This design was run with modified .lib files in place of the original ASAP7 PDK's. Gate delays, capacitances and power were changed (see the excerpt below), so these are not the results of the original ASAP7. The PDK's .lef, .gds and wire RC files are unchanged.

==> src/rtl/distance_meter_renderer.sv <==
// Walks the distance meter's high-score and current-score characters for one frame
// and issues one sprite-blit request per visible glyph over a valid/ready handshake.
module distance_meter_renderer #(
  parameter int MAX_DISTANCE_UNITS   = 5,
  parameter int HIGH_SCORE_OFFSET    = 3,
  parameter int MAX_HIGH_SCORE_UNITS = MAX_DISTANCE_UNITS + HIGH_SCORE_OFFSET,
  parameter int WIDTH                = 10,
  parameter int HEIGHT               = 13,
  parameter int DEST_WIDTH           = 11,
  parameter int X                    = 1148,
  parameter int HIGH_SCORE_X         = 948,
  parameter int Y                    = 20,
  parameter int TEXT_X               = 1294,
  parameter int TEXT_Y               = 2
) (
  input  logic                                  clk,
  input  logic                                  rst_n,
  input  logic                                  start,
  input  logic [MAX_DISTANCE_UNITS-1:0][3:0]    digits,
  input  logic [MAX_HIGH_SCORE_UNITS-1:0][3:0]  high_score,
  input  logic                                  paint,
  output logic                                  busy,
  output logic                                  done,
  output logic                                  blit_valid,
  input  logic                                  blit_ready,
  output logic [10:0]                           blit_src_x,
  output logic [9:0]                            blit_src_y,
  output logic [10:0]                           blit_dst_x,
  output logic [9:0]                            blit_dst_y
);

  localparam int IDX_W = (MAX_HIGH_SCORE_UNITS > 1) ? $clog2(MAX_HIGH_SCORE_UNITS) : 1;
  localparam logic [IDX_W-1:0] HS_LAST  = IDX_W'(MAX_HIGH_SCORE_UNITS - 1);
  localparam logic [IDX_W-1:0] CUR_LAST = IDX_W'(MAX_DISTANCE_UNITS - 1);
  localparam logic [3:0] CODE_BLANK = 4'd12;

  // Every glyph and screen coordinate must fit the 11-bit x / 10-bit y fields.
  if (HEIGHT < 1 || TEXT_X + 15 * WIDTH * 2 > 2047 || TEXT_Y > 1023 || Y > 1023 ||
      X + (MAX_DISTANCE_UNITS - 1) * DEST_WIDTH * 2 > 2047 ||
      HIGH_SCORE_X + (MAX_HIGH_SCORE_UNITS - 1) * DEST_WIDTH * 2 > 2047) begin : g_param_check
    $error("distance_meter_renderer: coordinates overflow blit field widths");
  end

  typedef enum logic [1:0] {S_IDLE, S_HS, S_CUR, S_DONE} state_t;

  state_t                                state, nxt_state;
  logic [IDX_W-1:0]                      idx, nxt_idx;
  logic [3:0]                            nxt_code;
  logic                                  load;
  logic                                  hs_show_in;
  logic                                  advance;
  logic [MAX_DISTANCE_UNITS-1:0][3:0]    snap_digits;
  logic [MAX_HIGH_SCORE_UNITS-1:0][3:0]  snap_hs;
  logic                                  snap_paint;

  function automatic logic [10:0] src_x_of(input logic [3:0] code);
    return 11'(TEXT_X + int'(code) * WIDTH * 2);
  endfunction

  function automatic logic [10:0] dst_x_of(input logic hs, input logic [IDX_W-1:0] slot);
    return 11'((hs ? HIGH_SCORE_X : X) + int'(slot) * DEST_WIDTH * 2);
  endfunction

  always_comb begin
    hs_show_in = 1'b0;
    for (int k = HIGH_SCORE_OFFSET; k < MAX_HIGH_SCORE_UNITS; k++)
      if (high_score[k] != 4'd0) hs_show_in = 1'b1;
  end

  // A slot with no request (blank code) drops through in one cycle.
  assign advance = !blit_valid || blit_ready;

  // Next-slot selection: IDLE reads the live inputs so slot 0 is ready one cycle after start.
  always_comb begin
    nxt_state = state;
    nxt_idx   = idx;
    nxt_code  = 4'd0;
    load      = 1'b0;
    case (state)
      S_IDLE: begin
        if (start) begin
          load    = 1'b1;
          nxt_idx = '0;
          if (hs_show_in) begin
            nxt_state = S_HS;
            nxt_code  = high_score[0];
          end else if (paint) begin
            nxt_state = S_CUR;
            nxt_code  = digits[0];
          end else begin
            nxt_state = S_DONE;
          end
        end
      end
      S_HS: begin
        if (advance) begin
          load = 1'b1;
          if (idx == HS_LAST) begin
            nxt_idx = '0;
            if (snap_paint) begin
              nxt_state = S_CUR;
              nxt_code  = snap_digits[0];
            end else begin
              nxt_state = S_DONE;
            end
          end else begin
            nxt_idx  = idx + 1'b1;
            nxt_code = snap_hs[nxt_idx];
          end
        end
      end
      S_CUR: begin
        if (advance) begin
          load = 1'b1;
          if (idx == CUR_LAST) begin
            nxt_idx   = '0;
            nxt_state = S_DONE;
          end else begin
            nxt_idx  = idx + 1'b1;
            nxt_code = snap_digits[nxt_idx];
          end
        end
      end
      default: begin
        load      = 1'b1;
        nxt_state = S_IDLE;
      end
    endcase
  end

  always_ff @(posedge clk or negedge rst_n) begin
    if (!rst_n) begin
      state       <= S_IDLE;
      idx         <= '0;
      busy        <= 1'b0;
      done        <= 1'b0;
      blit_valid  <= 1'b0;
      blit_src_x  <= '0;
      blit_src_y  <= '0;
      blit_dst_x  <= '0;
      blit_dst_y  <= '0;
      snap_digits <= '0;
      snap_hs     <= '0;
      snap_paint  <= 1'b0;
    end else begin
      if (state == S_IDLE && start) begin
        snap_digits <= digits;
        snap_hs     <= high_score;
        snap_paint  <= paint;
      end
      // Request fields only change on a slot transition, so they hold under backpressure.
      if (load) begin
        state      <= nxt_state;
        idx        <= nxt_idx;
        busy       <= (nxt_state != S_IDLE);
        done       <= (nxt_state == S_DONE);
        blit_valid <= 1'b0;
        if ((nxt_state == S_HS || nxt_state == S_CUR) && nxt_code < CODE_BLANK) begin
          blit_valid <= 1'b1;
          blit_src_x <= src_x_of(nxt_code);
          blit_src_y <= 10'(TEXT_Y);
          blit_dst_x <= dst_x_of(nxt_state == S_HS, nxt_idx);
          blit_dst_y <= 10'(Y);
        end
      end
    end
  end

endmodule

==> config.mk <==
export PLATFORM = asap7
export DESIGN_NAME = distance_meter_renderer
export DESIGN_NICKNAME = d
export VERILOG_FILES = /design/src/rtl/distance_meter_renderer.sv
export SDC_FILE = /design/constraint.sdc
export NUM_CORES = 1
export LEC_CHECK = 0
export ABC_AREA = 1
export BUFFER_PORTS_ARGS = -buffer_cell BUFx3_ASAP7_75t_R
export CAP_MARGIN = 10
export CORE_ASPECT_RATIO = 0.6
export CORE_UTILIZATION = 55
export CORNER = WC
export DETAILED_ROUTE_END_ITERATION = 7
export PLACE_DENSITY = 0.86
export SLEW_MARGIN = 25
export SYNTH_ARGS = -nofsm -noshare
export SYNTH_HDL_FRONTEND = slang
export SYNTH_SLANG_ARGS = --single-unit
export WC_NLDM_LIB_FILES = /design/modified/asap7sc7p5t_AO_RVT_SS_nldm_211120.lib /design/modified/asap7sc7p5t_INVBUF_RVT_SS_nldm_220122.lib /design/modified/asap7sc7p5t_OA_RVT_SS_nldm_211120.lib /design/modified/asap7sc7p5t_SIMPLE_RVT_SS_nldm_211120.lib /design/modified/asap7sc7p5t_SEQ_RVT_SS_nldm_220123.lib
==> constraint.sdc <==
# times in ps, capacitances in fF
create_clock -name clk -period 740 [get_ports clk]
set_input_delay 148 -clock clk [delete_from_list [all_inputs] [get_ports clk]]
set_output_delay 148 -clock clk [all_outputs]
set_load 5 [all_outputs]
==> asap7_excerpts/config.mk <==
# Some lines of asap7/config.mk
# The design's config.mk overrides what is set with ?=.
export DONT_USE_CELLS          = *x1p*_ASAP7* *xp*_ASAP7*
export DONT_USE_CELLS          += SDF* ICG*
export IO_PLACER_H             ?= M4
export IO_PLACER_V             ?= M5
export PLACE_DENSITY ?= 0.60
export MIN_ROUTING_LAYER       ?= M2
export MIN_CLK_ROUTING_LAYER   ?= M4
export MAX_ROUTING_LAYER       ?= M7
==> asap7_excerpts/tech.lef <==
# Some lines of asap7/lef/asap7_tech_1x_201209.lef
LAYER M1
  TYPE ROUTING ;
  DIRECTION VERTICAL ;
  PITCH 0.036 ;
  WIDTH 0.018 ;
END M1
LAYER M2
  TYPE ROUTING ;
  DIRECTION HORIZONTAL ;
  WIDTH 0.018 ;
  PITCH 0.045 0.036 ;
END M2
LAYER M3
  TYPE ROUTING ;
  DIRECTION VERTICAL ;
  PITCH 0.036 ;
  WIDTH 0.018 ;
END M3
LAYER M4
  TYPE ROUTING ;
  DIRECTION HORIZONTAL ;
  PITCH 0.048 ;
  WIDTH 0.024 ;
END M4
LAYER M5
  TYPE ROUTING ;
  DIRECTION VERTICAL ;
  PITCH 0.048 ;
  WIDTH 0.024 ;
END M5
LAYER M6
  TYPE ROUTING ;
  DIRECTION HORIZONTAL ;
  PITCH 0.064 ;
  WIDTH 0.032 ;
END M6
LAYER M7
  TYPE ROUTING ;
  DIRECTION VERTICAL ;
  PITCH 0.064 ;
  WIDTH 0.032 ;
  TYPE ROUTING ;
  DIRECTION VERTICAL ;
END M7
# Some lines of asap7/lef/asap7sc7p5t_28_R_1x_220121a.lef
SITE asap7sc7p5t
  CLASS CORE ;
  SIZE 0.054 BY 0.270 ;
END asap7sc7p5t
==> asap7_excerpts/setRC.tcl <==
# Some lines of asap7/setRC.tcl
# Resistance in kohm and capacitance in fF, per um of wire. Final timing uses extracted values instead.
set_layer_rc -layer M2 -resistance 4.62311E-02 -capacitance 1.84542E-01
set_layer_rc -layer M3 -resistance 3.63251E-02 -capacitance 1.53955E-01
set_layer_rc -layer M4 -resistance 2.03083E-02 -capacitance 1.89434E-01
set_layer_rc -layer M5 -resistance 1.93005E-02 -capacitance 1.71593E-01
set_layer_rc -layer M6 -resistance 1.18619E-02 -capacitance 1.76146E-01
set_layer_rc -layer M7 -resistance 1.25311E-02 -capacitance 1.47030E-01
set_wire_rc -signal -resistance 3.23151E-02 -capacitance 1.73323E-01
set_wire_rc -clock -resistance 5.13971E-02 -capacitance 1.44549E-01
==> asap7_excerpts/modified/cells.lib <==
/* modified .lib (not the original values) */
/* Excerpt of the modified library that the flow read. It holds, for a selection of cell families,
   the type with the most total area after synthesis of the first run. It also covers part of the
   worst setup path after synthesis of the first run. Some of that path's arcs have their delay
   table, with only the index points near the path's slews and loads. Where several tables fit an
   arc's edges, the slowest sets its delay; tables that set no delay on this path are left out.
   Further tables are examples, with their first few index points only. Units and nominal
   conditions, the same in each file, are given once. Other cells, attributes and tables are
   omitted. */
/* /design/modified/asap7sc7p5t_AO_RVT_SS_nldm_211120.lib (modified) */
library (asap7sc7p5t_AO_RVT_SS_nldm_211120) {
  delay_model : table_lookup;
  capacitive_load_unit (1,ff);
  leakage_power_unit : "1pW";
  time_unit : "1ps";
  voltage_unit : "1V";
  nom_voltage : 0.63;
  lu_table_template (delay_template_7x7_x1) {
    variable_1 : input_net_transition;
    variable_2 : total_output_net_capacitance;
  }
  power_lut_template (power_template_7x7_x1) {
    variable_1 : input_transition_time;
    variable_2 : total_output_net_capacitance;
  }
  cell (AO21x1_ASAP7_75t_R) {
    area : 0.08748;
    leakage_power () {
      value : 3015.63;
    }
    pin (Y) {
      direction : output;
      function : "(A1 * A2) + (B)";
      internal_power () {
        related_pin : "B";
        when : "(!A1 * !A2)";
        rise_power (power_template_7x7_x1) {
          index_1 ("5, 10, 20");
          index_2 ("0.72, 1.44");
          values ( \
            "0.0875214, 0.0903926", \
            "0.0849862, 0.0879684", \
            "0.080325, 0.0829637" \
          );
        }
      }
    }
    pin (A1) {
      direction : input;
      capacitance : 0.560812;
    }
    pin (A2) {
      direction : input;
      capacitance : 0.575795;
    }
    pin (B) {
      direction : input;
      capacitance : 0.576764;
    }
  }
  cell (AOI21x1_ASAP7_75t_R) {
    area : 0.11664;
    pin (Y) {
      direction : output;
      function : "(!A1 * !B) + (!A2 * !B)";
      timing () {
        related_pin : "A1";
        timing_sense : negative_unate;
        timing_type : combinational;
        cell_rise (delay_template_7x7_x1) {
          index_1 ("40, 80, 160");
          index_2 ("0.36, 0.72");
          values ( \
            "10.8194, 12.7103", \
            "13.1323, 15.471", \
            "15.9769, 19.111" \
          );
        }
      }
    }
    pin (A1) {
      direction : input;
      capacitance : 1.1221;
    }
    pin (A2) {
      direction : input;
      capacitance : 0.965034;
    }
    pin (B) {
      direction : input;
      capacitance : 1.16232;
    }
  }
}
/* /design/modified/asap7sc7p5t_INVBUF_RVT_SS_nldm_220122.lib (modified) */
library (asap7sc7p5t_INVBUF_RVT_SS_nldm_211120) {
  lu_table_template (delay_template_7x7_x1) {
    variable_1 : input_net_transition;
    variable_2 : total_output_net_capacitance;
  }
  cell (BUFx2_ASAP7_75t_R) {
    area : 0.0729;
    leakage_power () {
      value : 2828.85;
    }
    pin (Y) {
      direction : output;
      function : "A";
    }
    pin (A) {
      direction : input;
      capacitance : 0.52676;
    }
  }
  cell (BUFx3_ASAP7_75t_R) {
    area : 0.08748;
    pin (Y) {
      direction : output;
      function : "A";
      timing () {
        related_pin : "A";
        timing_sense : positive_unate;
        timing_type : combinational;
        cell_rise (delay_template_7x7_x1) {
          index_1 ("20, 40");
          index_2 ("5.76, 11.52, 23.04");
          values ( \
            "24.7975, 33.1455, 49.521", \
            "29.2316, 37.5737, 53.9712" \
          );
        }
      }
    }
    pin (A) {
      direction : input;
      capacitance : 0.611215;
    }
  }
  cell (INVx1_ASAP7_75t_R) {
    area : 0.04374;
    leakage_power () {
      value : 968.806;
    }
    pin (Y) {
      direction : output;
      function : "!A";
      timing () {
        related_pin : "A";
        timing_sense : negative_unate;
        timing_type : combinational;
        cell_rise (delay_template_7x7_x1) {
          index_1 ("5, 10, 20, 40");
          index_2 ("1.44, 2.88");
          values ( \
            "9.94384, 16.2375", \
            "11.1691, 17.4699", \
            "13.6196, 19.9346", \
            "18.2418, 25.0959" \
          );
        }
      }
    }
    pin (A) {
      direction : input;
      capacitance : 0.520889;
    }
  }
}
/* /design/modified/asap7sc7p5t_OA_RVT_SS_nldm_211120.lib (modified) */
library (asap7sc7p5t_OA_RVT_SS_nldm_211120) {
  lu_table_template (delay_template_7x7_x1) {
    variable_1 : input_net_transition;
    variable_2 : total_output_net_capacitance;
  }
  cell (OA21x2_ASAP7_75t_R) {
    area : 0.10206;
    pin (Y) {
      direction : output;
      function : "(A1 * B) + (A2 * B)";
      timing () {
        related_pin : "B";
        timing_sense : positive_unate;
        timing_type : combinational;
        when : "(A1 * !A2)";
        cell_rise (delay_template_7x7_x1) {
          index_1 ("10, 20");
          index_2 ("1.44, 2.88, 5.76");
          values ( \
            "21.278, 25.0368, 31.6218", \
            "22.9047, 26.6707, 33.2576" \
          );
        }
      }
    }
    pin (A1) {
      direction : input;
      capacitance : 0.543785;
    }
    pin (A2) {
      direction : input;
      capacitance : 0.575499;
    }
    pin (B) {
      direction : input;
      capacitance : 0.563504;
    }
  }
  cell (OAI21x1_ASAP7_75t_R) {
    area : 0.11664;
    leakage_power () {
      value : 3551.13;
    }
    pin (Y) {
      direction : output;
      function : "(!A1 * !A2) + (!B)";
    }
    pin (A1) {
      direction : input;
      capacitance : 1.08993;
    }
    pin (A2) {
      direction : input;
      capacitance : 0.926829;
    }
    pin (B) {
      direction : input;
      capacitance : 1.23761;
    }
  }
}
/* /design/modified/asap7sc7p5t_SIMPLE_RVT_SS_nldm_211120.lib (modified) */
library (asap7sc7p5t_SIMPLE_RVT_SS_nldm_211120) {
  lu_table_template (delay_template_7x7_x1) {
    variable_1 : input_net_transition;
    variable_2 : total_output_net_capacitance;
  }
  power_lut_template (power_template_7x7_x1) {
    variable_1 : input_transition_time;
    variable_2 : total_output_net_capacitance;
  }
  cell (AND2x2_ASAP7_75t_R) {
    area : 0.08748;
    leakage_power () {
      value : 5104.12;
    }
    pin (Y) {
      direction : output;
      function : "(A * B)";
      timing () {
        related_pin : "B";
        timing_sense : positive_unate;
        timing_type : combinational;
        cell_rise (delay_template_7x7_x1) {
          index_1 ("20, 40");
          index_2 ("1.44, 2.88, 5.76");
          values ( \
            "22.0178, 25.8144, 32.5245", \
            "26.2335, 30.0146, 36.71" \
          );
        }
      }
    }
    pin (A) {
      direction : input;
      capacitance : 0.536995;
    }
    pin (B) {
      direction : input;
      capacitance : 0.588466;
    }
  }
  cell (FAx1_ASAP7_75t_R) {
    area : 0.20412;
    leakage_power () {
      value : 6955.25;
    }
    pin (CON) {
      direction : output;
      function : "(!A * !B) + (!A * !CI) + (!B * !CI)";
    }
    pin (SN) {
      direction : output;
      function : "(A * B * !CI) + (A * !B * CI) + (!A * B * CI) + (!A * !B * !CI)";
      timing () {
        related_pin : "B";
        timing_sense : non_unate;
        timing_type : combinational;
        cell_fall (delay_template_7x7_x1) {
          index_1 ("20, 40");
          index_2 ("0.72, 1.44");
          values ( \
            "54.2633, 74.2005", \
            "59.3112, 79.1533" \
          );
        }
      }
    }
    pin (A) {
      direction : input;
      capacitance : 1.44602;
    }
    pin (B) {
      direction : input;
      capacitance : 1.5822;
    }
    pin (CI) {
      direction : input;
      capacitance : 1.20065;
    }
  }
  cell (NAND2x1_ASAP7_75t_R) {
    area : 0.08748;
    leakage_power () {
      value : 2315.17;
    }
    pin (Y) {
      direction : output;
      function : "(!A) + (!B)";
      timing () {
        related_pin : "A";
        timing_sense : negative_unate;
        timing_type : combinational;
        cell_rise (delay_template_7x7_x1) {
          index_1 ("10, 20, 40");
          index_2 ("2.88, 5.76");
          values ( \
            "26.964, 43.0628", \
            "30.0428, 46.2272", \
            "36.6421, 52.5069" \
          );
        }
      }
    }
    pin (A) {
      direction : input;
      capacitance : 0.980393;
    }
    pin (B) {
      direction : input;
      capacitance : 0.979911;
    }
  }
  cell (NOR2x1_ASAP7_75t_R) {
    area : 0.08748;
    leakage_power () {
      value : 2772.69;
    }
    pin (Y) {
      direction : output;
      function : "(!A * !B)";
      timing () {
        related_pin : "B";
        timing_sense : negative_unate;
        timing_type : combinational;
        cell_fall (delay_template_7x7_x1) {
          index_1 ("20, 40, 80, 160");
          index_2 ("0.72, 1.44");
          values ( \
            "10.2031, 12.7255", \
            "13.5945, 17.0291", \
            "18.41, 23.2457", \
            "25.3695, 31.9655" \
          );
        }
      }
      internal_power () {
        related_pin : "B";
        rise_power (power_template_7x7_x1) {
          index_1 ("5, 10, 20");
          index_2 ("0.72, 1.44, 2.88");
          values ( \
            "0.193388, 0.196203, 0.197748", \
            "0.188203, 0.191579, 0.194403", \
            "0.18402, 0.186767, 0.190983" \
          );
        }
      }
    }
    pin (A) {
      direction : input;
      capacitance : 0.855587;
    }
    pin (B) {
      direction : input;
      capacitance : 0.869645;
    }
  }
  cell (OR3x1_ASAP7_75t_R) {
    area : 0.08748;
    leakage_power () {
      value : 1538.23;
    }
    pin (Y) {
      direction : output;
      function : "(A) + (B) + (C)";
      timing () {
        related_pin : "A";
        timing_sense : positive_unate;
        timing_type : combinational;
        cell_rise (delay_template_7x7_x1) {
          index_1 ("5, 10, 20");
          index_2 ("0.72, 1.44");
          values ( \
            "13.8606, 17.3719", \
            "15.1171, 18.6458", \
            "17.623, 21.1329" \
          );
        }
      }
    }
    pin (A) {
      direction : input;
      capacitance : 0.571146;
    }
    pin (B) {
      direction : input;
      capacitance : 0.531339;
    }
    pin (C) {
      direction : input;
      capacitance : 0.531881;
    }
  }
  cell (TIEHIx1_ASAP7_75t_R) {
    area : 0.04374;
    leakage_power () {
      value : 2.40375;
    }
    pin (H) {
      direction : output;
      function : "1";
    }
  }
  cell (XOR2x2_ASAP7_75t_R) {
    area : 0.16038;
    leakage_power () {
      value : 6220.99;
    }
    pin (Y) {
      direction : output;
      function : "(A * !B) + (!A * B)";
      timing () {
        related_pin : "A";
        timing_sense : positive_unate;
        timing_type : combinational;
        when : "!B";
        cell_rise (delay_template_7x7_x1) {
          index_1 ("5, 10");
          index_2 ("1.44, 2.88, 5.76");
          values ( \
            "22.0297, 26.1015, 33.1173", \
            "23.0011, 27.0642, 34.075" \
          );
        }
      }
    }
    pin (A) {
      direction : input;
      capacitance : 0.8642;
    }
    pin (B) {
      direction : input;
      capacitance : 0.919179;
    }
  }
}
/* /design/modified/asap7sc7p5t_SEQ_RVT_SS_nldm_220123.lib (modified) */
library (asap7sc7p5t_SEQ_RVT_SS_nldm_220123) {
  lu_table_template (delay_template_7x7) {
    variable_1 : input_net_transition;
    variable_2 : total_output_net_capacitance;
  }
  power_lut_template (passive_power_template_7x1) {
    variable_1 : input_transition_time;
  }
  cell (DFFASRHQNx1_ASAP7_75t_R) {
    area : 0.37908;
    leakage_power () {
      value : 4444.87;
    }
    pin (QN) {
      direction : output;
      function : "IQN";
      timing () {
        related_pin : "CLK";
        timing_sense : non_unate;
        timing_type : rising_edge;
        cell_rise (delay_template_7x7) {
          index_1 ("5, 10, 20");
          index_2 ("0.72, 1.44, 2.88");
          values ( \
            "49.0172, 54.3022, 63.0659", \
            "50.2145, 55.5091, 64.2702", \
            "52.6314, 57.9311, 66.6933" \
          );
        }
      }
    }
    pin (CLK) {
      direction : input;
      capacitance : 0.47304;
      internal_power () {
        when : "(!D * !RESETN * !SETN * !QN)";
        rise_power (passive_power_template_7x1) {
          index_1 ("5, 10");
          values ( \
            "0.299298, 0.297081" \
          );
        }
      }
    }
    pin (D) {
      direction : input;
      capacitance : 0.575314;
    }
    pin (RESETN) {
      direction : input;
      capacitance : 0.767387;
    }
    pin (SETN) {
      direction : input;
      capacitance : 1.11879;
    }
    ff (IQN,IQNN) {
      clear : "!SETN";
      clocked_on : "CLK";
      next_state : "!D";
      preset : "!RESETN";
    }
  }
}
(results with the modified .lib)
# The excerpt's cells in the synthesized netlist of the first run

Instances and area:

| library cell                  | count | area (um2) |
|---|---|---|
| DFFASRHQNx1                   | 80    | 30.326 |
| NOR2x1                        | 95    | 8.311 |
| AO21x1                        | 73    | 6.386 |
| AOI21x1                       | 38    | 4.432 |
| INVx1                         | 77    | 3.368 |
| OAI21x1                       | 22    | 2.566 |
| BUFx2                         | 33    | 2.406 |
| AND2x2                        | 14    | 1.225 |
| NAND2x1                       | 9     | 0.787 |
| OA21x2                        | 5     | 0.510 |
| OR3x1                         | 5     | 0.437 |
| FAx1                          | 2     | 0.408 |
| XOR2x2                        | 2     | 0.321 |
| BUFx3                         | 3     | 0.262 |
| TIEHIx1                       | 1     | 0.044 |
| types not in the excerpt (18) | 78    | 9.798 |
| all cells                     | 537   | 71.588 |

# Cell delays on the worst setup path before layout of the first run

No wires, ideal clock.

Kind: input -> register
Arrival at the input port: 148.0 ps

Arc by arc:

| library cell | pins    | edge in and out | input transition (ps) | load capacitance (fF) | arc delay (ps) |
|---|---|---|---|---|---|
| AND3x1       | C -> Y  | rise -> rise    | 0.0                   | 2.88                  | 32.9 |
| BUFx3        | A -> Y  | rise -> rise    | 33.3                  | 6.21                  | 28.4 |
| AND2x2       | B -> Y  | rise -> rise    | 23.6                  | 1.14                  | 22.0 |
| OA21x2       | B -> Y  | rise -> rise    | 11.1                  | 1.16                  | 20.7 |
| AOI21x1      | B -> Y  | rise -> fall    | 11.8                  | 0.95                  | 7.2 |
| NAND2x1      | A -> Y  | fall -> rise    | 15.0                  | 4.68                  | 38.6 |
| NOR2x1       | B -> Y  | rise -> fall    | 66.9                  | 0.52                  | 15.6 |
| INVx1        | A -> Y  | fall -> rise    | 14.9                  | 2.55                  | 17.2 |
| FAx1         | B -> SN | rise -> fall    | 27.3                  | 1.12                  | 67.2 |
| AOI21x1      | A1 -> Y | fall -> rise    | 49.7                  | 0.58                  | 12.6 |

Data arrival time: 410.5 ps
Required time: 717.6 ps
Setup slack: 307.1 ps

(results with the modified .lib)
==> run summary, run 1 <==
Layout cell share with drive strength beyond 1 = 20.9%
Most common cell after layout, fill and taps aside = NOR2x1_ASAP7_75t_R
Area share of the leading cell type in the synthesized netlist = 42.4%
Tightest Hold Check Type = register to register
Top post-synthesis cells by area = DFFASRHQNx1_ASAP7_75t_R (42%), NOR2x1_ASAP7_75t_R (12%), AO21x1_ASAP7_75t_R (8.9%)
Crit path max-delay cell type = AND3x1_ASAP7_75t_R
Chip Height = 10.8 µm
Max IR drop VDD = 2.54 mV
Maximum number of pins on one net before global-route repair = 50
Remaining antenna violation count after routing = 0
Setup repair after global routing missed its margin = no
CP max stage delay = 86 ps
Switching power = 0.000331 W
Leakage dissipation = 1220 nW
Post-synthesis area per instance = 0.133 µm²
Drc violations = 0
First-pass GRT wire length = 2.32 mm
# Post-CTS Setup Buffers = 0
Count of distinct cell types in the synthesized netlist = 33
Setup Viol. Count Final = 0
Total congestion overflow = 0
Endpoint required time on the critical path = 779 ps
Number of hold-slack violations in the final timing report = 0
Worst Clk Skew = 4.37 ps
Max Slew Vio Count = 0
Number of flip-flops and latches in the synthesized netlist = 80
Reg clk slew, reported paths = 24 ps
Number of optimization iterations in the first detailed-route pass = 3
Maximum net fanout on the critical path = 20
Clock Sink Count = 80
WL per Instance = 1.86 µm
CTS Root Buffer Type = BUFx4_ASAP7_75t_R
Number of vias in the routed layout = 5,077
Number of gates given a new drive strength after cts = 0
Source-to-sink clock delay at the later pin of the worst-skew pair = 61 ps
Cell Rows = 32
Internal power = 0.000484 W
Power Dens Cells = 9790 nW/µm²
Period Utilization, post-route = 68.2%
Full die area = 181 µm²
Initial DRC count = 122
Part of the Yosys area used for sequential elements = 42.4%
Switching power share of the total = 40.6%
Number of hold buffers added after cts = 0
Nature of the critical path startpoint = input port
Arrival time at the worst endpoint = 544 ps
Critical Path Most Common Cell = AOI21x1_ASAP7_75t_R
Fraction of power consumed by sequential logic = 35.0%
Maximum clock rate = 1980 MHz
Largest buffer count on any clock path = 2
Setup crit end kind = register
Placeable core region = 127 µm²
Final Net Count = 750
Headroom to the max-slew limit = 33.6%
Via count normalized by instance count = 6.69
Share of power burned in the clock network = 7.7%
Area overhead of the layout relative to synthesis = 16.4%
Clock tree from TritonCTS = done
Horizontal die dimension = 16.7 µm
# port buffers = 82
YS warnings = 1
Total negative setup slack = 0 ps
H-tree levels = 3
Final weighted congestion of routability-driven global placement = 0.559
Number of buffers added by the clock tree synthesis step = 9
Hpwl dp = 1.13 mm
Number of global-route vias before repair = 4,738
Final Total Pwr = 0.000816 W
Final wirelength = 1.41 mm
Max-cap viol count = 0
Setup Crit Path Kind = input port to register
Cell Chain, Critical Path = BUFx3, AND3x1, BUFx2, AO21x1, AOI21x1, INVx1, AO21x1, OA21x2, FAx1, INVx1, AOI21x1, OR3x1, AOI21x1
Post-synth design cell area = 71.6 µm²
Synthesized netlist cell count = 537
Run status = complete, no violations
Logic pwr share = 57.3%
Pin slew with the least headroom to its limit = 213 ps
Number of top-level design ports = 102
Initial cell density of the core = 56.4%
Count of inserted antenna diode cells = 0
All-layer global routing usage = 9.74%
Commonest cells after routing, fill and taps aside = NOR2x1_ASAP7_75t_R (95), BUFx3_ASAP7_75t_R (82), DFFASRHQNx1_ASAP7_75t_R (80), TIEHIx1_ASAP7_75t_R (80), INVx1_ASAP7_75t_R (78)
Final critical delay including setup and external delays = 505 ps
Cell type with the highest aggregate area in the netlist = DFFASRHQNx1_ASAP7_75t_R
## cell type report
| class | count | area [µm²] |
|---|---|---|
| tie cells | 99 | 4.33 |
| well taps | 64 | 1.87 |
| multi-input cells | 325 | 33.5 |
| flip-flops and latches | 80 | 30.3 |
| inverters | 88 | 4.05 |
| clock buffers | 11 | 1.15 |
| clock inverters | 4 | 0.292 |
| repair buffers | 88 | 7.76 |
| fillers | 670 | 43.6 |
## Yosys cell counts
| cell | number |
|---|---|
| TIELOx1_ASAP7_75t_R | 1 |
| AOI211x1_ASAP7_75t_R | 2 |
| FAx1_ASAP7_75t_R | 2 |
| INVx3_ASAP7_75t_R | 3 |
| INVx2_ASAP7_75t_R | 8 |
| BUFx12f_ASAP7_75t_R | 1 |
| AOI21x1_ASAP7_75t_R | 38 |
| NOR2x1_ASAP7_75t_R | 95 |
| BUFx6f_ASAP7_75t_R | 2 |
| OAI21x1_ASAP7_75t_R | 22 |
| DFFASRHQNx1_ASAP7_75t_R | 80 |
| OAI22x1_ASAP7_75t_R | 12 |
| AO21x2_ASAP7_75t_R | 4 |
| AO21x1_ASAP7_75t_R | 73 |
| BUFx3_ASAP7_75t_R | 3 |
| OA21x2_ASAP7_75t_R | 5 |
| BUFx2_ASAP7_75t_R | 33 |
| XOR2x2_ASAP7_75t_R | 2 |
| NOR2x2_ASAP7_75t_R | 5 |
| BUFx4f_ASAP7_75t_R | 3 |
| INVx1_ASAP7_75t_R | 77 |
| XOR2x1_ASAP7_75t_R | 1 |
| AOI22x1_ASAP7_75t_R | 8 |
| OR4x1_ASAP7_75t_R | 1 |
| AO22x1_ASAP7_75t_R | 1 |
| TIEHIx1_ASAP7_75t_R | 1 |
| AND2x2_ASAP7_75t_R | 14 |
| NOR3x1_ASAP7_75t_R | 13 |
| OR3x1_ASAP7_75t_R | 5 |
| AND2x4_ASAP7_75t_R | 1 |
| NAND2x1_ASAP7_75t_R | 9 |
| XNOR2x2_ASAP7_75t_R | 1 |
| AND3x1_ASAP7_75t_R | 11 |
## power by group through the flow
stage	Sequential, W	Clock [W]	Combinational [W]
after floorplan	0.000276	0	0.000420
after global placement	0.000287	0	0.000453
after detailed placement	0.000288	0	0.000466
after CTS	0.000285	0.0000631	0.000468
after global routing	0.000288	0.0000658	0.000490
final	0.000285	0.0000627	0.000468
## metal layers
layer / global-route usage [%] / routed length [µm] / up-vias
M4: 3.02 / 164 / 66
M5: 2.93 / 51 / 0
M2: 24.5 / 556 / 2730
M6: 0 / 0 / 0
M3: 17.7 / 641 / 377
M1: - / - / 1904
M7: 0 / 0 / -
## cells by family (layout without fill, tap and decap cells)
family / Yosys count / count (layout) / synth area share (%)
flops: 80 / 80 / 42.4
other cells: 2 / 99 / 0.122
compound gates: 165 / 165 / 24.7
buf+inv: 130 / 191 / 10.7
xor+xnor: 4 / 4 / 0.916
fa+ha+maj: 2 / 2 / 0.570
simple gates: 154 / 154 / 20.7
## per-stage QoR
stage	hold slack, ps	worst slack, ps	util (%)	cell area, µm²	cells
after global placement	51.5	187	64.3	81.6	742
final	51.8	235	65.7	83.3	759
after detailed placement	51.9	176	64.5	81.9	744
after global routing	54.2	221	65.7	83.3	759
after CTS	52.0	237	65.7	83.3	759
after floorplan	49.1	307	-	75.8	634
## flip-flops by register name (all words and copies together) (netlist names)
register / flops
blit_dst_x: 10
blit_src_x: 9
blit_valid: 1
busy: 1
done: 1
idx: 3
snap_digits: 20
snap_hs: 32
snap_paint: 1
state: 2
## worst paths after layout
check / startpoint / end / slack [ps] / cells after the start
hold reg to reg: blit_src_x[9]$_DFFE_PN0P_ / blit_src_x[9]$_DFFE_PN0P_ / 52 / 1
hold / removal: blit_src_x[9]$_DFFE_PN0P_ / blit_src_x[9]$_DFFE_PN0P_ / 52 / 1
setup / recovery: start / blit_dst_x[6]$_DFFE_PN0P_ / 235 / 13
min in group asynchronous: rst_n / blit_src_x[9]$_DFFE_PN0P_ / 114 / 1
max in group asynchronous: rst_n / snap_hs[30]$_DFFE_PN0P_ / 486 / 2
setup reg to reg: idx[0]$_DFFE_PN0P_ / blit_dst_x[6]$_DFFE_PN0P_ / 239 / 14
## critical path: cells and delay by family
family	cells	cell delay, ps
AO/OA/AOI/OAI	6	118
adder cells (fa/ha/maj)	1	22
buffers and inverters	4	129
AND/OR/NAND/NOR	2	120
No activity file was read; power rests on OpenSTA's default activity.
==> run 2: changes to the inputs <==
--- a/config.mk
+++ b/config.mk
@@ -9,10 +9,10 @@
 export BUFFER_PORTS_ARGS = -buffer_cell BUFx3_ASAP7_75t_R
 export CAP_MARGIN = 10
 export CORE_ASPECT_RATIO = 0.6
-export CORE_UTILIZATION = 55
+export CORE_UTILIZATION = 51
 export CORNER = WC
 export DETAILED_ROUTE_END_ITERATION = 7
-export PLACE_DENSITY = 0.86
+export PLACE_DENSITY = 0.84
 export SLEW_MARGIN = 25
 export SYNTH_ARGS = -nofsm -noshare
 export SYNTH_HDL_FRONTEND = slang
==> constraint.sdc (replaced) <==
# times in ps, capacitances in fF
create_clock -name clk -period 445 [get_ports clk]
set_input_delay 89 -clock clk [delete_from_list [all_inputs] [get_ports clk]]
set_output_delay 89 -clock clk [all_outputs]
set_load 5 [all_outputs]
(results with the modified .lib)
==> run 2 against run 1 <==
Against the previous run: routed wire length increased by 2.3%; critical path depth decreased by 2; flip-flop and latch count unchanged; power increased by 67%; sequential power increased by 63%; first-iteration DRC count increased by 9.8%; largest power group unchanged; highest routed layer is now M6.
==> run summary, run 2 (synthesis gave the netlist of run 1 again) <==
Worst R2R End = blit_src_x[4]$_DFFE_PN0P_
Tightest Hold Check Type = input port to asynchronous set/reset pin
H-tree levels = 3 (unchanged)
Number of hold buffers added after cts = 0 (unchanged)
Setup Viol. Count Final = 0 (unchanged)
Power Dens Cells = 16,100 nW/µm² (+65%)
Top cell family by delay on the critical path = buffers and inverters
Most common cell after layout, fill and taps aside = NOR2x1_ASAP7_75t_R
Setup crit end kind = register
Internal power = 0.000807 W (+67%)
Commonest cells after routing, fill and taps aside = NOR2x1_ASAP7_75t_R (95), BUFx3_ASAP7_75t_R (82), DFFASRHQNx1_ASAP7_75t_R (80), TIEHIx1_ASAP7_75t_R (80), INVx1_ASAP7_75t_R (77)
Largest registers = snap_hs (32), snap_digits (20), blit_dst_x (10)
Share of power burned in the clock network = 7.8% (about the same)
Via count normalized by instance count = 6.66 (-0.44%)
Max Slew Vio Count = 0 (unchanged)
Final Total Pwr = 0.00136 W (+67%)
Hpwl dp = 1.15 mm (+1.2%)
All-layer global routing usage = 9.22% (-0.52 points)
Reg clk slew, reported paths = 27 ps (+3 ps)
Number of hold-slack violations in the final timing report = 0 (unchanged)
Logic pwr share = 58.1% (+0.8 points)
Endpoint required time on the critical path = 486 ps (-293 ps)
Initial DRC count = 134 (+9.8%)
Number of buffers added by the clock tree synthesis step = 9 (unchanged)
Initial cell density of the core = 52.8% (-3.6 points)
Remaining antenna violation count after routing = 0 (unchanged)
Area overhead of the layout relative to synthesis = 18.2%
CTS Root Buffer Type = BUFx4_ASAP7_75t_R
Flop-to-flop setup slack = 31 ps (-208 ps)
Total congestion overflow = 0 (unchanged)
Number of optimization iterations in the first detailed-route pass = 4 (+1)
Placeable core region = 136 µm² (+6.9%)
Max IR drop VDD = 4.75 mV (+87%)
Count of inserted antenna diode cells = 0 (unchanged)
Leakage dissipation = 1250 nW (+2.9%)
Final non-filler cell area = 84.6 µm² (+1.6%)
# port buffers = 82 (unchanged)
Worst r2r path cells = 11 (-3)
Fill cells = 695 (+3.7%)
Pin slew with the least headroom to its limit = 170 ps (-42.9 ps)
Arrival time at the worst endpoint = 454 ps (-90 ps)
Total negative setup slack = 0 ps (unchanged)
Number of top-level design ports = 102 (unchanged)
Max-cap viol count = 0 (unchanged)
Drc violations = 0 (unchanged)
Max FFs per register = 32 (unchanged)
Setup repair after global routing missed its margin = no
Number of global-route vias before repair = 4,818 (+1.7%)
Cell Rows = 33 (+3.1%)
Chip Height = 11.2 µm (+3.1%)
Clock Sink Count = 80 (unchanged)
Horizontal die dimension = 17.3 µm (+3.4%)
Source-to-sink clock delay at the later pin of the worst-skew pair = 61 ps (about the same)
Worst Clk Skew = 4.37 ps (+0.00478 ps)
Full die area = 193 µm² (+6.6%)
Maximum clock rate = 2420 MHz
Final critical delay including setup and external delays = 414 ps
Switching power = 0.000556 W (+68%)
Worst Path Buf+Inv = 3 (-1)
Headroom to the max-slew limit = 47.0% (+13 points)
Nature of the critical path startpoint = register
First-pass GRT wire length = 2.30 mm (-0.69%)
Cell Chain, Critical Path = NOR2x2, BUFx2, INVx3, OR3x1, AOI21x1, NOR2x1, OAI21x1, NOR2x1, INVx1, FAx1, AOI21x1
Crit path max-delay cell type = DFFASRHQNx1_ASAP7_75t_R
Cell area after placement = 82.3 µm² (+0.57%)
Number of vias in the routed layout = 5,141 (+1.3%)
CP max stage delay = 84 ps (-3 ps)
Launch instance of the worst register-to-register path = idx[1]$_DFFE_PN0P_
Run status = complete, no violations
Number of gates given a new drive strength after cts = 0 (unchanged)
Top reg by flops = snap_hs
Maximum number of pins on one net before global-route repair = 64 (+28%)
WL per Instance = 1.87 µm (+0.61%)
Switching power share of the total = 40.8% (+0.20 points)
Maximum net fanout on the critical path = 11 (-45%)
Clock tree from TritonCTS = done
Setup Crit Path Kind = register to register
Largest buffer count on any clock path = 2 (unchanged)
Final weighted congestion of routability-driven global placement = 0.584 (+4.5%)
Final core utilization = 62.4% (-3.3 points)
Final Net Count = 761 (+1.5%)
Final wirelength = 1.45 mm (+2.3%)
Crit path from = idx[1]$_DFFE_PN0P_
Fraction of power consumed by sequential logic = 34.1% (-0.9 points)
Period Utilization, post-route = 92.9%
Layout cell share with drive strength beyond 1 = 22.2% (+1.4 points)
## run 2: final cells by class
type                            count  area [µm²]  area share, %
Tap cell                           66        1.92           2.27
Sequential cell                    80        30.3           35.8
Clock inverter                      5       0.467          0.551
Clock buffer                       10        1.04           1.22
Tie cell                           99        4.33           5.12
Inverter                           88        4.05           4.79
Multi-Input combinational cell    325        33.5           39.6
Timing Repair Buffer               99        8.95           10.6
## run 2: metal layers
metal	share of wire (%)	up-vias	global-route usage (%)	wire, µm
M1	-	1926	-	-
M2	38	2776	22.5	547
M3	45	364	17.0	651
M4	13	72	3.12	181
M5	4.4	3	2.84	63
M6	0.28	0	0	4
M7	0	-	0	0
## run 2: worst max-delay path by stage
| stage | to | cells after the start |
|---|---|---|
| 6_report | blit_src_x[4]$_DFFE_PN0P_ | 11 |
| 5_1_grt | blit_src_x[4]$_DFFE_PN0P_ | 11 |
| 4_1_cts | blit_src_x[4]$_DFFE_PN0P_ | 11 |
| 3_5_place_dp | blit_src_x[4]$_DFFE_PN0P_ | 11 |
| 3_3_place_gp | blit_src_x[4]$_DFFE_PN0P_ | 11 |
| 2_1_floorplan | blit_dst_x[6]$_DFFE_PN0P_ | 16 |
## run 2: power by group through the flow
stage               logic, W  registers [W]  clock network [W]
floorplan           0.000698       0.000458                  0
global placement    0.000772       0.000469                  0
detailed placement  0.000784       0.000471                  0
CTS                 0.000787       0.000466           0.000108
global route        0.000827       0.000469           0.000112
finish              0.000793       0.000465           0.000107
## run 2: repair_timing
| action | 4_1_cts | 5_1_grt |
|---|---|---|
| endpoints found under the hold margin | 0 | 0 |
| setup buffers | 0 | 2 |
| setup endpoints to repair | 0 | 1 |
## run 2: worst reg2reg max path, stage delays in order (launching register included)
cell	delay [ps]
DFFASRHQNx1_ASAP7_75t_R	84
NOR2x2_ASAP7_75t_R	16
BUFx2_ASAP7_75t_R	40
INVx3_ASAP7_75t_R	30
OR3x1_ASAP7_75t_R	42
AOI21x1_ASAP7_75t_R	17
NOR2x1_ASAP7_75t_R	14
OAI21x1_ASAP7_75t_R	28
NOR2x1_ASAP7_75t_R	17
INVx1_ASAP7_75t_R	18
FAx1_ASAP7_75t_R	75
AOI21x1_ASAP7_75t_R	14
## run 2: stage by stage
step / instances / setup slack [ps] / hold WS [ps]
floorplan: 634 / 66.2 / 49.1
global placement: 753 / 34.5 / 51.4
detailed placement: 753 / 21.7 / 52.2
CTS: 768 / 18.3 / 40.8
global route: 772 / 10.3 / 21.9
finish: 772 / 31.4 / 23.8
==> run 3: changes to the inputs <==
--- a/config.mk
+++ b/config.mk
@@ -12,6 +12,7 @@
 export CORE_UTILIZATION = 51
 export CORNER = WC
 export DETAILED_ROUTE_END_ITERATION = 7
+export MAX_ROUTING_LAYER = M5
 export PLACE_DENSITY = 0.84
 export SLEW_MARGIN = 25
 export SYNTH_ARGS = -nofsm -noshare
==> constraint.sdc (replaced) <==
# times in ps, capacitances in fF
create_clock -name clk -period 445 [get_ports clk]
set_input_delay 133.5 -clock clk [delete_from_list [all_inputs] [get_ports clk]]
set_output_delay 133.5 -clock clk [all_outputs]
set_load 5 [all_outputs]
(results with the modified .lib)
==> run 3 against run 2 <==
Against the previous run: sequential power hardly changed; utilization about the same; final area hardly changed; critical endpoint is now blit_src_x[5]$_DFFE_PN0P_; routed wire length about the same.
==> run summary, run 3 (synthesis gave the netlist of run 1 again) <==
Final Net Count = 766 (+0.66%)
Largest buffer count on any clock path = 2 (unchanged)
Full die area = 193 µm² (unchanged)
Crit path from = idx[0]$_DFFE_PN0P_
Placeable core region = 136 µm² (unchanged)
Min Hold Slack = 51.7 ps (+27.8 ps)
Maximum net fanout on the critical path = 9 (-2)
Final critical delay including setup and external delays = 412 ps (-1.52 ps)
Leakage dissipation = 1250 nW (about the same)
All-layer global routing usage = 12.2% (+3.0 points)
Hold_sp = blit_dst_x[9]$_DFFE_PN0P_
Final weighted congestion of routability-driven global placement = 0.615 (+5.3%)
Initial cell density of the core = 52.8% (unchanged)
Total length of routed M3 wires = 666 µm (+2.3%)
Setup Crit Path Kind = register to register
Number of buffers added by the clock tree synthesis step = 9 (unchanged)
# Post-CTS Setup Buffers = 0 (unchanged)
Final wirelength = 1.45 mm (about the same)
First-pass GRT wire length = 2.36 mm (+2.7%)
Period Utilization, post-route = 92.6% (-0.34 points)
Headroom to the max-slew limit = 26.9% (-20 points)
Most common cell after layout, fill and taps aside = NOR2x1_ASAP7_75t_R
Worst Path Buf+Inv = 4 (+1)
Top cell family by delay on the critical path = buffers and inverters
Cell Rows = 33 (unchanged)
WL per Instance = 1.86 µm (-0.84%)
Endpoint required time on the critical path = 485 ps (about the same)
Layout cell share with drive strength beyond 1 = 22.8% (+0.51 points)
Arrival time at the worst endpoint = 452 ps (-2 ps)
Highest routed metal layer = M5
Worst Clk Skew = 4.08 ps (-0.298 ps)
Levels on crit path = 15 (+4)
# port buffers = 82 (unchanged)
Number of top-level design ports = 102 (unchanged)
M2 Routed Length = 568 µm (+3.8%)
Nature of the critical path startpoint = register
Max FFs per register = 32 (unchanged)
Count of inserted antenna diode cells = 0 (unchanged)
Total negative setup slack = 0 ps (unchanged)
Initial DRC count = 78 (-42%)
Number of optimization iterations in the first detailed-route pass = 3 (-1)
Flop-to-flop setup slack = 33 ps (+2 ps)
Worst r2r path cells = 15 (+4)
Top reg by flops = snap_hs
Cell area after placement = 83.1 µm² (+0.94%)
Clock Sink Count = 80 (unchanged)
CTS Root Buffer Type = BUFx4_ASAP7_75t_R
Commonest cells after routing, fill and taps aside = NOR2x1_ASAP7_75t_R (95), BUFx3_ASAP7_75t_R (83), DFFASRHQNx1_ASAP7_75t_R (80), TIEHIx1_ASAP7_75t_R (80), INVx1_ASAP7_75t_R (78)
Cell Chain, Critical Path = INVx2, NOR2x2, INVx2, OAI22x1, OAI21x1, AOI21x1, NOR2x1, OAI21x1, NOR2x1, INVx1, FAx1, INVx1, NOR3x1, NOR2x1, OAI21x1
Max-cap viol count = 0 (unchanged)
Largest registers = snap_hs (32), snap_digits (20), blit_dst_x (10)
Clock tree from TritonCTS = done
Tightest Hold Check Type = register to register
Launch instance of the worst register-to-register path = idx[0]$_DFFE_PN0P_
Max Slew Vio Count = 0 (unchanged)
H-tree levels = 3 (unchanged)
Final non-filler cell area = 84.7 µm² (about the same)
M4 WL = 158 µm (-13%)
Horizontal die dimension = 17.3 µm (unchanged)
Number of gates given a new drive strength after cts = 0 (unchanged)
Total congestion overflow = 0 (unchanged)
Maximum number of pins on one net before global-route repair = 51 (-20%)
Setup crit end = blit_src_x[5]$_DFFE_PN0P_
Max IR drop VDD = 5.33 mV (+12%)
Number of hold-slack violations in the final timing report = 0 (unchanged)
Number of global-route vias before repair = 4,902 (+1.7%)
Maximum clock rate = 2430 MHz (+0.37%)
Chip Height = 11.2 µm (unchanged)
Pin slew with the least headroom to its limit = 234 ps (+64.3 ps)
Setup Viol. Count Final = 0 (unchanged)
Setup crit end kind = register
Reg clk slew, reported paths = 27 ps (about the same)
Number of hold buffers added after cts = 0 (unchanged)
Crit path max-delay cell type = DFFASRHQNx1_ASAP7_75t_R
CP max stage delay = 92 ps (+8 ps)
Hpwl dp = 1.15 mm (+0.65%)
Setup repair after global routing missed its margin = no
Drc violations = 0 (unchanged)
Source-to-sink clock delay at the later pin of the worst-skew pair = 61 ps (about the same)
Power Dens Cells = 16,300 nW/µm² (+0.94%)
Number of vias in the routed layout = 5,133 (-0.16%)
Worst R2R End = blit_src_x[5]$_DFFE_PN0P_
Area overhead of the layout relative to synthesis = 18.2% (about the same)
Run status = complete, no violations
Via count normalized by instance count = 6.60 (-0.93%)
Remaining antenna violation count after routing = 0 (unchanged)
run 3: report_power, final:
part	internal, W	total (W)	switching [W]	leakage [nW]
Clock	0.0000447	0.000107	0.0000627	35.8
Combinational	0.000371	0.000802	0.000430	1010
Sequential	0.000401	0.000467	0.0000663	210
run 3: worst min-delay path by stage:
stage | to | depth (start not counted) | slack [ps]
2_1_floorplan | blit_dst_x[8]$_DFFE_PN0P_ | 1 | 49
3_3_place_gp | blit_dst_x[8]$_DFFE_PN0P_ | 1 | 52
3_5_place_dp | blit_dst_x[8]$_DFFE_PN0P_ | 1 | 52
4_1_cts | blit_dst_x[8]$_DFFE_PN0P_ | 1 | 51
5_1_grt | blit_dst_x[9]$_DFFE_PN0P_ | 1 | 55
6_report | blit_dst_x[9]$_DFFE_PN0P_ | 1 | 52
run 3: cell type report:
class	count	area, µm²
Clock inverter	6	0.496
Inverter	88	4.05
Sequential cell	80	30.3
Multi-Input combinational cell	325	33.5
Fill cell	680	51.0
Clock buffer	10	1.04
Timing Repair Buffer	104	8.94
Tie cell	99	4.33
Tap cell	66	1.92
run 3: layer usage:
layer	up-vias	GRT usage, %
M1	1937	-
M2	2787	23.1
M3	342	17.7
M4	67	2.65
M5	0	2.65
M6	0	-
M7	-	-
run 3: through the flow:
step                      utilization (%)  std cells  setup slack [ps]  total power, W
after floorplan                         -        634              26.6         0.00116
after global placement               61.3        762              15.4         0.00126
after detailed placement             61.3        762              3.29         0.00127
after CTS                            62.4        778              33.5         0.00138
after global routing                 62.4        778              17.1         0.00142
final                                62.4        778              32.9         0.00138
run 3: worst reg2reg max path, stage by stage, from the launching register on:
cell	delay [ps]
DFFASRHQNx1_ASAP7_75t_R	92
INVx2_ASAP7_75t_R	43
NOR2x2_ASAP7_75t_R	26
INVx2_ASAP7_75t_R	25
OAI22x1_ASAP7_75t_R	18
OAI21x1_ASAP7_75t_R	15
AOI21x1_ASAP7_75t_R	13
NOR2x1_ASAP7_75t_R	14
OAI21x1_ASAP7_75t_R	12
NOR2x1_ASAP7_75t_R	11
INVx1_ASAP7_75t_R	14
FAx1_ASAP7_75t_R	49
INVx1_ASAP7_75t_R	21
NOR3x1_ASAP7_75t_R	16
NOR2x1_ASAP7_75t_R	11
OAI21x1_ASAP7_75t_R	11
